`src/rtl/ec2_run_pkg.sv`:
```
// ec2_run_pkg: state encoding shared by the ec2 run controller files
package ec2_run_pkg;
    localparam int STATE_W = 3;
    typedef enum logic [STATE_W-1:0] {S_IDLE, S_RST, S_RUN, S_DONE, S_TOUT} state_e;
endpackage

```
`src/rtl/ec2_res_fifo.sv`:
```
// ec2_res_fifo: synchronous result FIFO with flush; a push into a full FIFO
// succeeds only when a pop frees a slot in the same cycle, otherwise o_drop.
module ec2_res_fifo #(
    parameter int DATA_W = 16,
    parameter int DEPTH  = 8
) (
    input  logic              clk,
    input  logic              rst,
    input  logic              i_flush,
    input  logic              i_push,
    input  logic [DATA_W-1:0] i_data,
    input  logic              i_pop,
    output logic [DATA_W-1:0] o_data,
    output logic              o_valid,
    output logic              o_drop
);
    localparam int AW = $clog2(DEPTH);

    logic [DATA_W-1:0] r_mem [DEPTH];
    logic [AW:0]       r_wr, r_rd;
    logic              w_empty, w_full, w_pop, w_push;

    assign w_empty = r_wr == r_rd;
    assign w_full  = (r_wr[AW] != r_rd[AW]) && (r_wr[AW-1:0] == r_rd[AW-1:0]);
    assign w_pop   = i_pop && !w_empty;
    assign w_push  = i_push && (!w_full || w_pop);
    assign o_drop  = i_push && !w_push;
    assign o_valid = !w_empty;
    assign o_data  = r_mem[r_rd[AW-1:0]];

    always_ff @(posedge clk) begin
        if (rst || i_flush) begin
            r_wr <= '0;
            r_rd <= '0;
        end else begin
            if (w_push) r_wr <= r_wr + 1'b1;
            if (w_pop)  r_rd <= r_rd + 1'b1;
        end
    end

    always_ff @(posedge clk)
        if (w_push) r_mem[r_wr[AW-1:0]] <= i_data;
endmodule

```
`src/rtl/ec2_run_ctrl.sv`:
```
// ec2_run_ctrl: ec2 CPU run controller (reset sequencing, input table, result FIFO).
// Define RUN_TIMEOUT_EN to enable the RUN->TOUT cycle-limit path.
module ec2_run_ctrl
    import ec2_run_pkg::*;
#(
    parameter int DATA_W     = 16,
    parameter int NUM_IN     = 4,
    parameter int OUT_DEPTH  = 8,
    parameter int RST_CYCLES = 2,
    parameter int TIMEOUT    = 150,
    parameter int CNT_W      = 16
) (
    input  logic                      Clock,
    input  logic                      Reset,
    input  logic                      Start,
    input  logic                      Ld_Valid,
    input  logic [$clog2(NUM_IN)-1:0] Ld_Idx,
    input  logic [DATA_W-1:0]         Ld_Data,
    output logic                      Cpu_Reset,
    output logic [DATA_W-1:0]         Cpu_Input,
    input  logic                      Cpu_In_Rd,
    input  logic [DATA_W-1:0]         Cpu_Output,
    input  logic                      Cpu_Out_Wr,
    input  logic                      Cpu_Halt,
    output logic [DATA_W-1:0]         Res_Data,
    output logic                      Res_Valid,
    input  logic                      Res_Rd,
    output logic                      Busy,
    output logic                      Done,
    output logic                      Timeout,
    output logic                      Overflow,
    output logic [CNT_W-1:0]          Cycles
);
    localparam int PW  = $clog2(NUM_IN);
    localparam int RCW = $clog2(RST_CYCLES + 1);
`ifdef RUN_TIMEOUT_EN
    localparam bit TMO_EN = 1'b1;
`else
    localparam bit TMO_EN = 1'b0;
`endif

    state_e            r_state;
    logic [RCW-1:0]    r_rst_cnt;
    logic [PW-1:0]     r_ptr;
    logic [CNT_W-1:0]  r_cycles;
    logic [DATA_W-1:0] r_table [NUM_IN];
    logic              r_cpu_reset, r_busy, r_done, r_tout, r_ovf;
    logic              w_start, w_run, w_tmo, w_drop;
    logic [CNT_W-1:0]  w_cyc_next;

    assign w_run      = r_state == S_RUN;
    assign w_start    = Start && (r_state == S_IDLE || r_state == S_DONE || r_state == S_TOUT);
    assign w_cyc_next = (&r_cycles) ? r_cycles : r_cycles + 1'b1;
    assign w_tmo      = TMO_EN && w_run && (w_cyc_next == CNT_W'(TIMEOUT));

    assign Cpu_Reset = r_cpu_reset;
    assign Cpu_Input = r_table[r_ptr];
    assign Busy      = r_busy;
    assign Done      = r_done;
    assign Timeout   = r_tout;
    assign Overflow  = r_ovf;
    assign Cycles    = r_cycles;

    always_ff @(posedge Clock) begin
        if (Reset) begin
            r_state     <= S_IDLE;
            r_rst_cnt   <= '0;
            r_ptr       <= '0;
            r_cycles    <= '0;
            r_cpu_reset <= 1'b1;
            r_busy      <= 1'b0;
            r_done      <= 1'b0;
            r_tout      <= 1'b0;
            r_ovf       <= 1'b0;
        end else if (w_start) begin
            r_state     <= S_RST;
            r_rst_cnt   <= '0;
            r_ptr       <= '0;
            r_cycles    <= '0;
            r_cpu_reset <= 1'b1;
            r_busy      <= 1'b1;
            r_done      <= 1'b0;
            r_tout      <= 1'b0;
            r_ovf       <= 1'b0;
        end else if (r_state == S_RST) begin
            r_rst_cnt <= r_rst_cnt + 1'b1;
            if (r_rst_cnt == RCW'(RST_CYCLES - 1)) begin
                r_state     <= S_RUN;
                r_cpu_reset <= 1'b0;
            end
        end else if (w_run) begin
            r_cycles <= w_cyc_next;
            if (Cpu_In_Rd && r_ptr != PW'(NUM_IN - 1)) r_ptr <= r_ptr + 1'b1;
            if (w_drop) r_ovf <= 1'b1;
            // halt has priority over a coincident timeout
            if (Cpu_Halt) begin
                r_state <= S_DONE;
                r_busy  <= 1'b0;
                r_done  <= 1'b1;
            end else if (w_tmo) begin
                r_state <= S_TOUT;
                r_busy  <= 1'b0;
                r_tout  <= 1'b1;
            end
        end
    end

    always_ff @(posedge Clock) begin
        if (Reset) begin
            for (int i = 0; i < NUM_IN; i++) r_table[i] <= '0;
        end else if (Ld_Valid && !r_busy && int'(Ld_Idx) < NUM_IN) begin
            r_table[Ld_Idx] <= Ld_Data;
        end
    end

    ec2_res_fifo #(.DATA_W(DATA_W), .DEPTH(OUT_DEPTH)) u_fifo (
        .clk     (Clock),
        .rst     (Reset),
        .i_flush (w_start),
        .i_push  (w_run && Cpu_Out_Wr),
        .i_data  (Cpu_Output),
        .i_pop   (Res_Rd),
        .o_data  (Res_Data),
        .o_valid (Res_Valid),
        .o_drop  (w_drop)
    );
endmodule

```
`config.mk`:
```
export PLATFORM = asap7
export DESIGN_NAME = ec2_run_ctrl
export DESIGN_NICKNAME = d
export VERILOG_FILES = /design/src/rtl/ec2_run_pkg.sv /design/src/rtl/ec2_res_fifo.sv /design/src/rtl/ec2_run_ctrl.sv
export SDC_FILE = /design/constraint.sdc
export NUM_CORES = 1
export LEC_CHECK = 0
export BUFFER_PORTS_ARGS = -buffer_cell BUFx2_ASAP7_75t_R
export CORE_ASPECT_RATIO = 1.75
export CORE_UTILIZATION = 30
export CORNER = BC
export CTS_CLUSTER_SIZE = 25
export DETAILED_ROUTE_END_ITERATION = 12
export HOLD_SLACK_MARGIN = 10.0
export PLACE_DENSITY = 0.56
export SKIP_CTS_REPAIR_TIMING = 1
export SLEW_MARGIN = 20
export SYNTH_ARGS = -nofsm -noshare
export SYNTH_HDL_FRONTEND = slang
export SYNTH_SLANG_ARGS = --single-unit
```
`constraint.sdc`:
```
# times in ps, capacitances in fF
create_clock -name Clock -period 460 [get_ports Clock]
set_input_delay 92 -clock Clock [delete_from_list [all_inputs] [get_ports Clock]]
set_output_delay 92 -clock Clock [all_outputs]
set_load 3 [all_outputs]
```
### After elaboration in Yosys (flattened, before gate mapping)

Memories as Yosys holds them, arrays and structs flattened. A register that Yosys moved wholly into a read port is not among the register bits.
Index checks and enable logic that the tools add are counted.

* logic and storage cells: 89
* memories: 2
* register bits: 35
* RAM bits: 192
* output and inout bits: 54

Memories
* u_fifo.r_mem: depth 8, width 16, rd ports 1, clocked after memory_dff 1, write ports 1, RTL line ec2_res_fifo.sv:19 `logic [DATA_W-1:0] r_mem [DEPTH];`
* r_table: depth 4, width 16, rd ports 1, clocked after memory_dff 1, write ports 4, RTL line ec2_run_ctrl.sv:46 `logic [DATA_W-1:0] r_table [NUM_IN];`

* reduce and logical (&&, ||, !) cells: 34
* add/subtract/negate cells: 5
* equality and inequality tests: 12
* bitwise operators: 2
* muxes and demuxes: 23

Operators with widths (count)
* $reduce_and 3->1: 7
* $mux 3: 6
* $add 16x1->16 const B: 1
* $mux 16: 1
* $reduce_and 16->1: 1
* $reduce_or 16->1: 1
* $mux 1: 13
* $add 4x1->4 const B: 2
* $logic_and 1x1->1: 8
* $reduce_bool 2->1: 4
* $eq 3x2->1 const B: 2
* $mux 2: 3
* $reduce_bool 3->1: 2
* $add 2x1->2 const B: 2
* $eq 4x4->1: 1
* $logic_not 1->1: 4
* $logic_or 1x1->1: 4
* $ne 2x1->1 const B: 2
* $eq 3x1->1 const B: 1
* $eq 3x3->1: 1
* $eq 3x3->1 const B: 1
* $logic_not 3->1: 1
* $ne 3x1->1 const B: 1
* $eq 2x1->1 const B: 1
* 5 further kinds: 6

### Logic depth before layout (Yosys ltp)

Gate-level depths: netlist of the first run.

* depth after elaboration: 8
* depth in mapped cells: 8
* mapped depth without buffers: 5

### Cells and area by module

From an unflattened synthesis of the first run, not the netlist that was laid out.

* cell total of the unflattened synthesis: 1147
* area total of the unflattened synthesis: 157.362 um^2

Modules (own cells, without submodules)
* ec2_res_fifo: instances 1, seq. area each 40.532 um^2, cells each 645, area each 93.968 um^2
* ec2_run_ctrl: instances 1, seq. area each 26.827 um^2, cells each 502, area each 63.394 um^2

### Worst setup path before layout of the first run

Ideal clock, no wire load.

* path kind: register to output
* start point: register (tool-made name)
* end point: output port Res_Data[10]
* required time: 368.0 ps
* arrival time: 158.1 ps
* path buffers: 2
* setup slack: 209.9 ps
* stages on the path, launching flop included: 7
* path through: DFFHQNx1 -> BUFx2 -> BUFx2 -> NAND2x1 -> OA211x2 -> AO21x1 -> OA21x2

RTL lines
* end, declared: RTL line ec2_run_ctrl.sv:25 `output logic [DATA_W-1:0] Res_Data,`

==> results of run 1 <==
[layout by cell type (no fill, tap or decap), types with 20 or more instances in the layout]
| master | instances |
|---|---|
| OR2x2 | 20 |
| OAI22x1 | 63 |
| BUFx2 | 96 |
| INVx1 | 121 |
| OAI21x1 | 71 |
| OA211x2 | 72 |
| OA21x2 | 83 |
| DFFHQNx1 | 229 |
| AND3x1 | 29 |
| NOR2x1 | 43 |
| OR3x1 | 24 |
| NAND2x1 | 102 |
| AO21x1 | 105 |
[area by class of cell]
| type | count | area [um^2] |
|---|---|---|
| Fill cell | 2326 | 348 |
| Multi-Input combinational cell | 717 | 76.1 |
| Sequential cell | 231 | 67.4 |
| Timing Repair Buffer | 108 | 8.14 |
| Tap cell | 222 | 6.47 |
| Inverter | 121 | 5.29 |
| Clock buffer | 18 | 4.67 |
| Clock inverter | 2 | 0.146 |
| Tie cell | 1 | 0.0437 |
[cells in the mapped netlist]
cell type / count
XNOR2x1: 2
NOR2x1: 43
XOR2x2: 4
OR4x1: 11
AND4x2: 1
AOI211x1: 1
TIELOx1: 1
NOR3x1: 3
INVx1: 121
AND2x2: 15
BUFx12f: 1
DFFHQNx1: 231
BUFx3: 12
AND5x1: 3
OAI22x1: 63
OR4x2: 1
BUFx2: 67
OR5x1: 2
AND5x2: 2
OA211x2: 72
NAND2x1: 102
NOR2x2: 1
AO22x1: 16
BUFx4f: 1
NAND3x2: 2
XOR2x1: 2
AO21x1: 105
AND3x1: 29
AND4x1: 18
OR2x2: 20
OA21x2: 83
BUFx6f: 10
OAI21x1: 71
AO21x2: 1
AOI21x1: 6
XNOR2x2: 10
OR3x1: 24
NAND2x2: 3
OR5x2: 1
[layer usage]
metal  wire length, um  up-vias  track usage, %
M1                   -     4044               -
M2                1380     5871            14.8
M3                1900      403            15.6
M4                 216       48            1.43
M5                  82        0            1.41
M6                   0        0               0
M7                   0        -               0
[registers in the layout (all words and copies together) (netlist names), named ones only]
register,cells
Done,1
r_ptr,2
r_table,64
Cycles,16
Overflow,1
r_state,2
Cpu_Reset,1
u_fifo.r_wr,4
u_fifo.r_rd,4
u_fifo.r_mem,128
Busy,1
r_rst_cnt,2
[through the flow]
stage	util (%)	cell area (um^2)
after floorplan	-	157
after global placement	31.7	163
after detailed placement	31.7	163
after CTS	32.6	168
after global routing	32.6	168
final	32.6	168
[worst max-delay path by stage]
stage	endpoint	slack (ps)	startpoint
3_5_place_dp	u_fifo.r_mem[1][15]	147	u_fifo.r_wr[0]
2_1_floorplan	Res_Data[10]	210	register
5_1_grt	Res_Data[10]	78	register
4_1_cts	Res_Data[12]	88	register
6_report	Res_Data[10]	85	register
3_3_place_gp	u_fifo.r_mem[1][14]	150	Res_Rd
[report_power, final]
part	internal [mW]	switching, mW	leakage [nW]	total [mW]
Sequential	0.815	0.0351	35.0	0.851
Clock	0.285	0.266	4.68	0.551
Combinational	0.132	0.109	71.6	0.241
Total	1.23	0.411	111	1.64
[logic make-up (layout without fill, tap and decap cells)]
kind of cell              after synthesis  after routing  synth area share, %
xor gates and xnor gates               18             18                 1.88
other                                   1              1               0.0279
DFF                                   231            231                 43.0
buffers and inverters                 212            249                 8.35
and+or+nand+nor                       281            281                 16.9
AOI/OAI and AO/OA                     418            418                 29.8
==> flow_summary.json, run 1 <==
{
  "skew_ps": 5.11,
  "synth_top_area_share_pct": 43.0,
  "final_nets": 1235,
  "tightest_slew_ps": 165,
  "drc": 0,
  "clkLatencyLatePin_ps": 62,
  "synth.area.top_cells": "DFFHQNx1, OAI22x1, AO21x1",
  "ys_seq_area_share_pct": 43.0,
  "relSlewSlack_pct": 48.5,
  "grt_max_degree": 81,
  "grt_pass1_wl_um": 5410,
  "r2r-end": "u_fifo.r_mem[1][11]",
  "ant_nets": 0,
  "die_h_um": 32.2,
  "cp-end-kind": "output pin",
  "slowest_delay_ps": 58,
  "r2r_setup_slack_ps": 140,
  "die_x_um": 19.3,
  "routed_via_density": 7.30,
  "outcome": "finished clean",
  "critPathKind": "reg -> out",
  "cts.sinks": 231,
  "boundaryPins": 96,
  "critPathLaunchType": "register",
  "worstSetupPathDepth": 5,
  "cts_max_level": 1,
  "fin_crit_ps": 375,
  "timing.final.max_slew_violations": 0,
  "postRouteWirelength_um": 3570,
  "timing.final.crit_share_pct": 81.4,
  "grt_setup_unrepaired": "false",
  "hold_end": "u_fifo.r_mem[6][7]",
  "hold_path.class": "reg -> reg",
  "routedWlPerCell_um": 2.52,
  "core-area_um2": 516,
  "max_freq_mhz": 2670,
  "area_growth_pct": 7.46,
  "finalHoldViolCount": 0,
  "syn_avg_cell_area_um2": 0.135,
  "dr.first_iter.drc_count": 186,
  "track_usage_pct": 6.90,
  "synth_warnings": 1,
  "grt_overflow": 0,
  "whs_ps": 35.4,
  "grt_pass1_vias": 9688,
  "dpl.cell_count": 1400,
  "fp.dieArea_um2": 621,
  "finalPower_mw": 1.64,
  "routabilityCongestion": 0.556,
  "initial_utilization_pct": 30.3,
  "setup_viol": 0,
  "timing.final.ws_setup_ps": 85.4,
  "tns_ps": 0,
  "syn_nets": 1203,
  "layout-drive-gt1-share_pct": 28.9,
  "fp-row-count": 111,
  "antenna_cells": 0,
  "yosysTopAreaCell": "DFFHQNx1",
  "crit_fanout": 65,
  "crit_family": "compound AO/OA/AOI/OAI gates",
  "required_ps": 368,
  "fin_cells": 1420,
  "power_density_nw_per_um2": 9770,
  "whs_path_depth": 1,
  "netlist_area_um2": 157,
  "yosys.cell_types.count": 39,
  "clockBufferDepth": 3,
  "port_buffers": 94,
  "ys_ff_latch": 231,
  "path_buf_inv": 2,
  "syn_inst": 1161,
  "first_pass_iters": 3,
  "reg2regPathDepth": 5,
  "cts_tree": "built",
  "cts_made_buffers": 13,
  "dp_hpwl_um": 2370,
  "drv_cap": 0,
  "cp_data_arrival_time_ps": 283,
  "pre_cts_ws_ps": 147,
  "leakagePower_nw": 111,
  "path_clk_slew_ps": 15,
  "num_vias": 10400,
  "irDropWorstVdd_v": 0.00394,
  "worstHoldStart": "u_fifo.r_mem[6][7]",
  "crit_path_cell_trace": "BUFx3 > OA211x2 > OR3x1 > OA21x2 > BUFx2",
  "r2r-start": "u_fifo.r_wr[0]",
  "cts-root-buf": "BUFx8",
  "slowest_stage": "OA211x2"
}
No activity file was read; power rests on OpenSTA's default activity.
==> inputs of run 2 (changes only) <==
ABC_AREA = 1   (was not set)
clock period = 380 ps   (was 460 ps; I/O delays follow)
==> run 2 against run 1 <==
  * Largest cell class unchanged
  * Power increased by 11%
  * Synthesized area grew 7.3%
  * Core utilization shrank 0.095 points
  * Critical endpoint is now Res_Data[5]
  * Combinational power down 21%
  * Non-clock buffer count is 2 higher
==> flow_summary.json, run 2 <==
{
  "outcome": "finished clean",
  "skew_ps": 3.92,
  "tightest_slew_ps": 193,
  "first_pass_iters": 4,
  "final_nets": 1431,
  "synthAdderAreaFrac_pct": 0,
  "dpl.cell_count": 1604,
  "cts_made_buffers": 13,
  "num_vias": 11300,
  "track_usage_pct": 6.91,
  "ys_seq_area_share_pct": 40.1,
  "cts_tree": "built",
  "grt_overflow": 0,
  "dr.first_iter.drc_count": 194,
  "clkLatencyLatePin_ps": 61,
  "layout-drive-gt1-share_pct": 12.9,
  "synth-simple-area-share_pct": 8.42,
  "synth_comb_area_leader": "compound AO/OA/AOI/OAI gates",
  "postRouteWirelength_um": 3790,
  "crit_fanout": 64,
  "critPathKind": "reg -> out",
  "crit_top_cell": "AO21x1",
  "yosys-top-cells-count": "OAI21x1, INVx1, DFFHQNx1",
  "ys_ff_latch": 231,
  "final_common_cell": "OAI21x1",
  "fillers": 2592,
  "required_ps": 304,
  "leakagePower_nw": 110,
  "yosysMostFrequentCell": "OAI21x1",
  "die_h_um": 33.3,
  "yosys.cell_types.count": 32,
  "timing.final.max_slew_violations": 0,
  "crit_path_cell_trace": "BUFx3 > AO21x1 > AO21x1 > AO21x1 > NAND2x1 > BUFx2",
  "reg2regPathDepth": 7,
  "port_buffers": 94,
  "r2r-start": "u_fifo.r_wr[0]",
  "routedWlPerCell_um": 2.34,
  "fp.dieArea_um2": 662,
  "layout_common_cells": "OAI21x1, INVx1, DFFHQNx1",
  "switching_share_pct": 24.7,
  "fp-row-count": 115,
  "grt_pass1_wl_um": 5790,
  "syn_inst": 1344,
  "fin_crit_ps": 337,
  "syn_nets": 1386,
  "cp_data_arrival_time_ps": 261,
  "finalHoldViolCount": 0,
  "clockBufferDepth": 3,
  "boundaryPins": 96,
  "p_int_mw": 1.37,
  "die_x_um": 19.9,
  "synth-xor-area-share_pct": 1.46,
  "synth_top_area_share_pct": 40.1,
  "core-area_um2": 553,
  "grt_pass1_vias": 10600,
  "r2r-end": "u_fifo.r_mem[2][6]",
  "synth.area.top_cells": "DFFHQNx1, OAI21x1, AO21x1",
  "cts_max_level": 1,
  "routabilityCongestion": 0.531,
  "combPwrFrac_pct": 10.5,
  "r2r_setup_slack_ps": 89,
  "seqPwrFrac_pct": 53.2,
  "yosysTopAreaCell": "DFFHQNx1",
  "async_reset_ff_share_pct": 0,
  "power_density_nw_per_um2": 10100,
  "cp-end-kind": "output pin",
  "max_freq_mhz": 2970,
  "syn_avg_cell_area_um2": 0.125,
  "tns_ps": 0,
  "ant_nets": 0,
  "hold_end": "r_table[3][3]",
  "netlist_area_um2": 168,
  "area_growth_pct": 7.04,
  "critPathLaunchType": "register",
  "cts-root-buf": "BUFx8",
  "initial_utilization_pct": 30.4,
  "slowest_delay_ps": 49,
  "whs_path_depth": 2,
  "cts.sinks": 231,
  "synth_ff_type": "DFFHQNx1",
  "drc": 0,
  "antenna_cells": 0,
  "synth_compound_area_share_pct": 38.0,
  "largest_reg_flops": 128,
  "irDropWorstVdd_v": 0.00468,
  "worstHoldStart": "Ld_Data[3]",
  "clkPwrFrac_pct": 36.3,
  "setup_viol": 0,
  "dp_hpwl_um": 2470,
  "grt_max_degree": 65,
  "grt_setup_unrepaired": "false",
  "fin_cells": 1622,
  "p_sw_mw": 0.450,
  "routed_via_density": 6.94,
  "path_clk_slew_ps": 16,
  "hold_path.class": "in -> reg",
  "relSlewSlack_pct": 39.7,
  "timing.final.crit_share_pct": 88.6,
  "synth_warnings": 1,
  "slowest_stage": "BUFx3",
  "drv_cap": 0
}
## run 2: final cells by class
class	instances	area (um^2)	share of cell area, %
clock buffer	17	4.51	2.51
sequential	231	67.4	37.5
timing repair buffer	110	8.25	4.59
clock inverter	1	0.350	0.195
multi-input combinational	762	80.5	44.8
tap	230	6.71	3.73
tie	1	0.0437	0.0243
inverter	270	12.1	6.71
## run 2: power groups by stage
stage                     clock network, mW  registers, mW  logic [mW]
after floorplan                           0          0.997       0.146
after global placement                    0          0.999       0.193
after detailed placement                  0          0.999       0.194
after CTS                             0.669          0.968       0.195
after global routing                  0.690          0.967       0.203
final                                 0.660          0.966       0.191
## run 2: critical path: cells and delay by family (launching register included)
family / cells / cell delay, ps
buf+inv: 2 / 67
compound gates: 3 / 65
simple gates: 1 / 11
flops: 1 / 38
## run 2: kinds of logic after synthesis
family,after synthesis
XOR/XNOR,15
AND/OR/NAND/NOR,147
flip-flops,231
buffers and inverters,350
other,1
AO/OA/AOI/OAI,600
## run 2: routing by layer
metal  GRT usage [%]  part of all wire, %  vias up  routed length, um
M5              1.11                  1.6        0                 61
M1                 -                    -     4474                  -
M3              14.8                   51      433               1930
M4              1.20                  6.9       47                260
M2              16.3                   41     6298               1540
M6                 0                    0        0                  0
M7                 0                    0        -                  0
## run 2: worst max-delay path by stage
stage | startpoint | end | slack [ps] | depth (start not counted)
after CTS | register | Res_Data[5] | 41 | 6
after global routing | register | Res_Data[15] | 32 | 6
after detailed placement | Reset | r_table[0][5] | 87 | 5
final | register | Res_Data[5] | 43 | 6
after global placement | Reset | r_table[0][15] | 93 | 5
after floorplan | register | Res_Data[12] | 155 | 6
## run 2: metrics by stage
| stage | hold slack [ps] | total power [mW] | instance area, um^2 | util [%] | worst slack, ps |
|---|---|---|---|---|---|
| after global placement | 35.0 | 1.19 | 175 | 31.6 | 92.7 |
| after floorplan | 34.2 | 1.14 | 168 | - | 155 |
| after CTS | 27.1 | 1.83 | 180 | 32.5 | 41.2 |
| after detailed placement | 35.2 | 1.19 | 175 | 31.6 | 87.0 |
| after global routing | 26.3 | 1.86 | 180 | 32.5 | 32.2 |
| final | 28.6 | 1.82 | 180 | 32.5 | 43.4 |
==> inputs of run 3 (changes only) <==
CORE_UTILIZATION = 36   (was 30)
PLACE_DENSITY = 0.62   (was 0.56)
==> run 3 against run 2 <==
  * Sequential share of layout area is 0.18 points higher
  * Worst hold slack better by 0.67 ps
  * Die area is 15% lower
  * Wire length is 3.4% lower
  * Register-to-register slack worse by 19 ps
  * Power is 0.21% lower
  * Largest cell class unchanged
  * Cell count is 1.4% lower
  * Via count is 0.26% lower
  * Clock power hardly changed
  * Combinational power hardly changed
  * Final area is 0.49% lower
  * Maximum frequency is 2.5% lower
==> flow_summary.json, run 3 (synthesis results as in run 2) <==
{
  "final_nets": 1428,
  "slowest_stage": "INVx1",
  "timing.final.crit_share_pct": 90.8,
  "outcome": "finished clean",
  "initial_utilization_pct": 36.4,
  "cts_max_level": 1,
  "layout_common_cells": "OAI21x1, INVx1, DFFHQNx1",
  "critPathLaunchType": "register",
  "die_x_um": 18.3,
  "skew_ps": 5.09,
  "largest_reg_flops": 128,
  "port_buffers": 94,
  "crit_path_cell_trace": "INVx1 > BUFx3 > AO21x1 > AO21x1 > AO21x1 > NAND2x1 > BUFx2",
  "irDropWorstVdd_v": 0.00677,
  "routed_via_density": 7.01,
  "postRouteWirelength_um": 3660,
  "ant_nets": 0,
  "area_growth_pct": 6.52,
  "cp-end-kind": "output pin",
  "routabilityCongestion": 0.535,
  "leakagePower_nw": 110,
  "grt_pass1_wl_um": 5620,
  "hold_path.class": "in -> reg",
  "relSlewSlack_pct": 20.9,
  "layout-drive-gt1-share_pct": 12.8,
  "dr_wl_m3_um": 1950,
  "tightest_slew_ps": 253,
  "path_clk_slew_ps": 15,
  "track_usage_pct": 7.74,
  "crit_fanout": 17,
  "routedWlPerCell_um": 2.29,
  "slowest_delay_ps": 41,
  "num_vias": 11200,
  "first_pass_iters": 3,
  "required_ps": 304,
  "m2_length_um": 1400,
  "multi_input_area_um2": 80.5,
  "power_density_nw_per_um2": 10100,
  "drv_cap": 0,
  "dr.first_iter.drc_count": 205,
  "finalHoldViolCount": 0,
  "crit_family": "buffers and inverters",
  "die_h_um": 30.6,
  "grt_max_degree": 80,
  "max_freq_mhz": 2900,
  "grt_overflow": 0,
  "tns_ps": 0,
  "path_buf_inv": 3,
  "crit_top_cell": "AO21x1",
  "boundaryPins": 96,
  "cts_made_buffers": 13,
  "cts-root-buf": "BUFx8",
  "fin_crit_ps": 345,
  "timing.final.ws_setup_ps": 34.9,
  "wl_m4_um": 225,
  "dp_hpwl_um": 2330,
  "r2r_setup_slack_ps": 70,
  "whs_ps": 29.3,
  "final_common_cell": "OAI21x1",
  "grt_pass1_vias": 10500,
  "fp-row-count": 105,
  "cp_data_arrival_time_ps": 269,
  "clockBufferDepth": 3,
  "fillers": 2259,
  "grt_setup_unrepaired": "false",
  "fp.dieArea_um2": 560,
  "antenna_cells": 0,
  "timing.final.max_slew_violations": 0,
  "clkLatencyLatePin_ps": 61,
  "drc": 0,
  "cts_tree": "built",
  "critPathKind": "reg -> out",
  "setup_viol": 0,
  "regArea_um2": 67.4,
  "pre_cts_ws_ps": 89.3,
  "core-area_um2": 461,
  "cts.sinks": 231
}
==> run 3: routing by layer <==
| layer | up-vias | track usage [%] |
|---|---|---|
| M6 | 0 | 0 |
| M5 | 2 | 1.60 |
| M4 | 63 | 1.20 |
| M3 | 464 | 17.6 |
| M2 | 6225 | 16.7 |
| M7 | - | 0 |
| M1 | 4469 | - |
==> run 3: final timing paths <==
kind	start	cells past startpoint	to
max	register	7	Res_Data[7]
min	Ld_Data[9]	2	r_table[3][9]
max reg2reg	u_fifo.r_wr[0]	7	u_fifo.r_mem[5][11]
min reg2reg	Cpu_Reset	1	Cpu_Reset
==> run 3: final cells by class <==
class	instances	share of cell area, %
Clock buffer	19	2.63
Inverter	270	6.74
Multi-Input combinational cell	762	45.0
Sequential cell	231	37.7
Tap cell	210	3.42
Tie cell	1	0.0245
Timing Repair Buffer	107	4.53
==> run 3: power by group <==
part,leakage (nW),internal (mW),switching (mW)
Combinational,67.3,0.0782,0.111
Clock,4.57,0.340,0.317
Sequential,38.0,0.954,0.0136
Total,110,1.37,0.441
==> run 3: stage by stage <==
stage / util, % / total power [mW] / std cells / cell area, um^2
5_1_grt: 38.8 / 1.86 / 1600 / 179
6_report: 38.8 / 1.81 / 1600 / 179
2_1_floorplan: - / 1.14 / 1344 / 168
3_5_place_dp: 37.8 / 1.19 / 1581 / 174
4_1_cts: 38.8 / 1.83 / 1600 / 179
3_3_place_gp: 37.8 / 1.19 / 1581 / 174
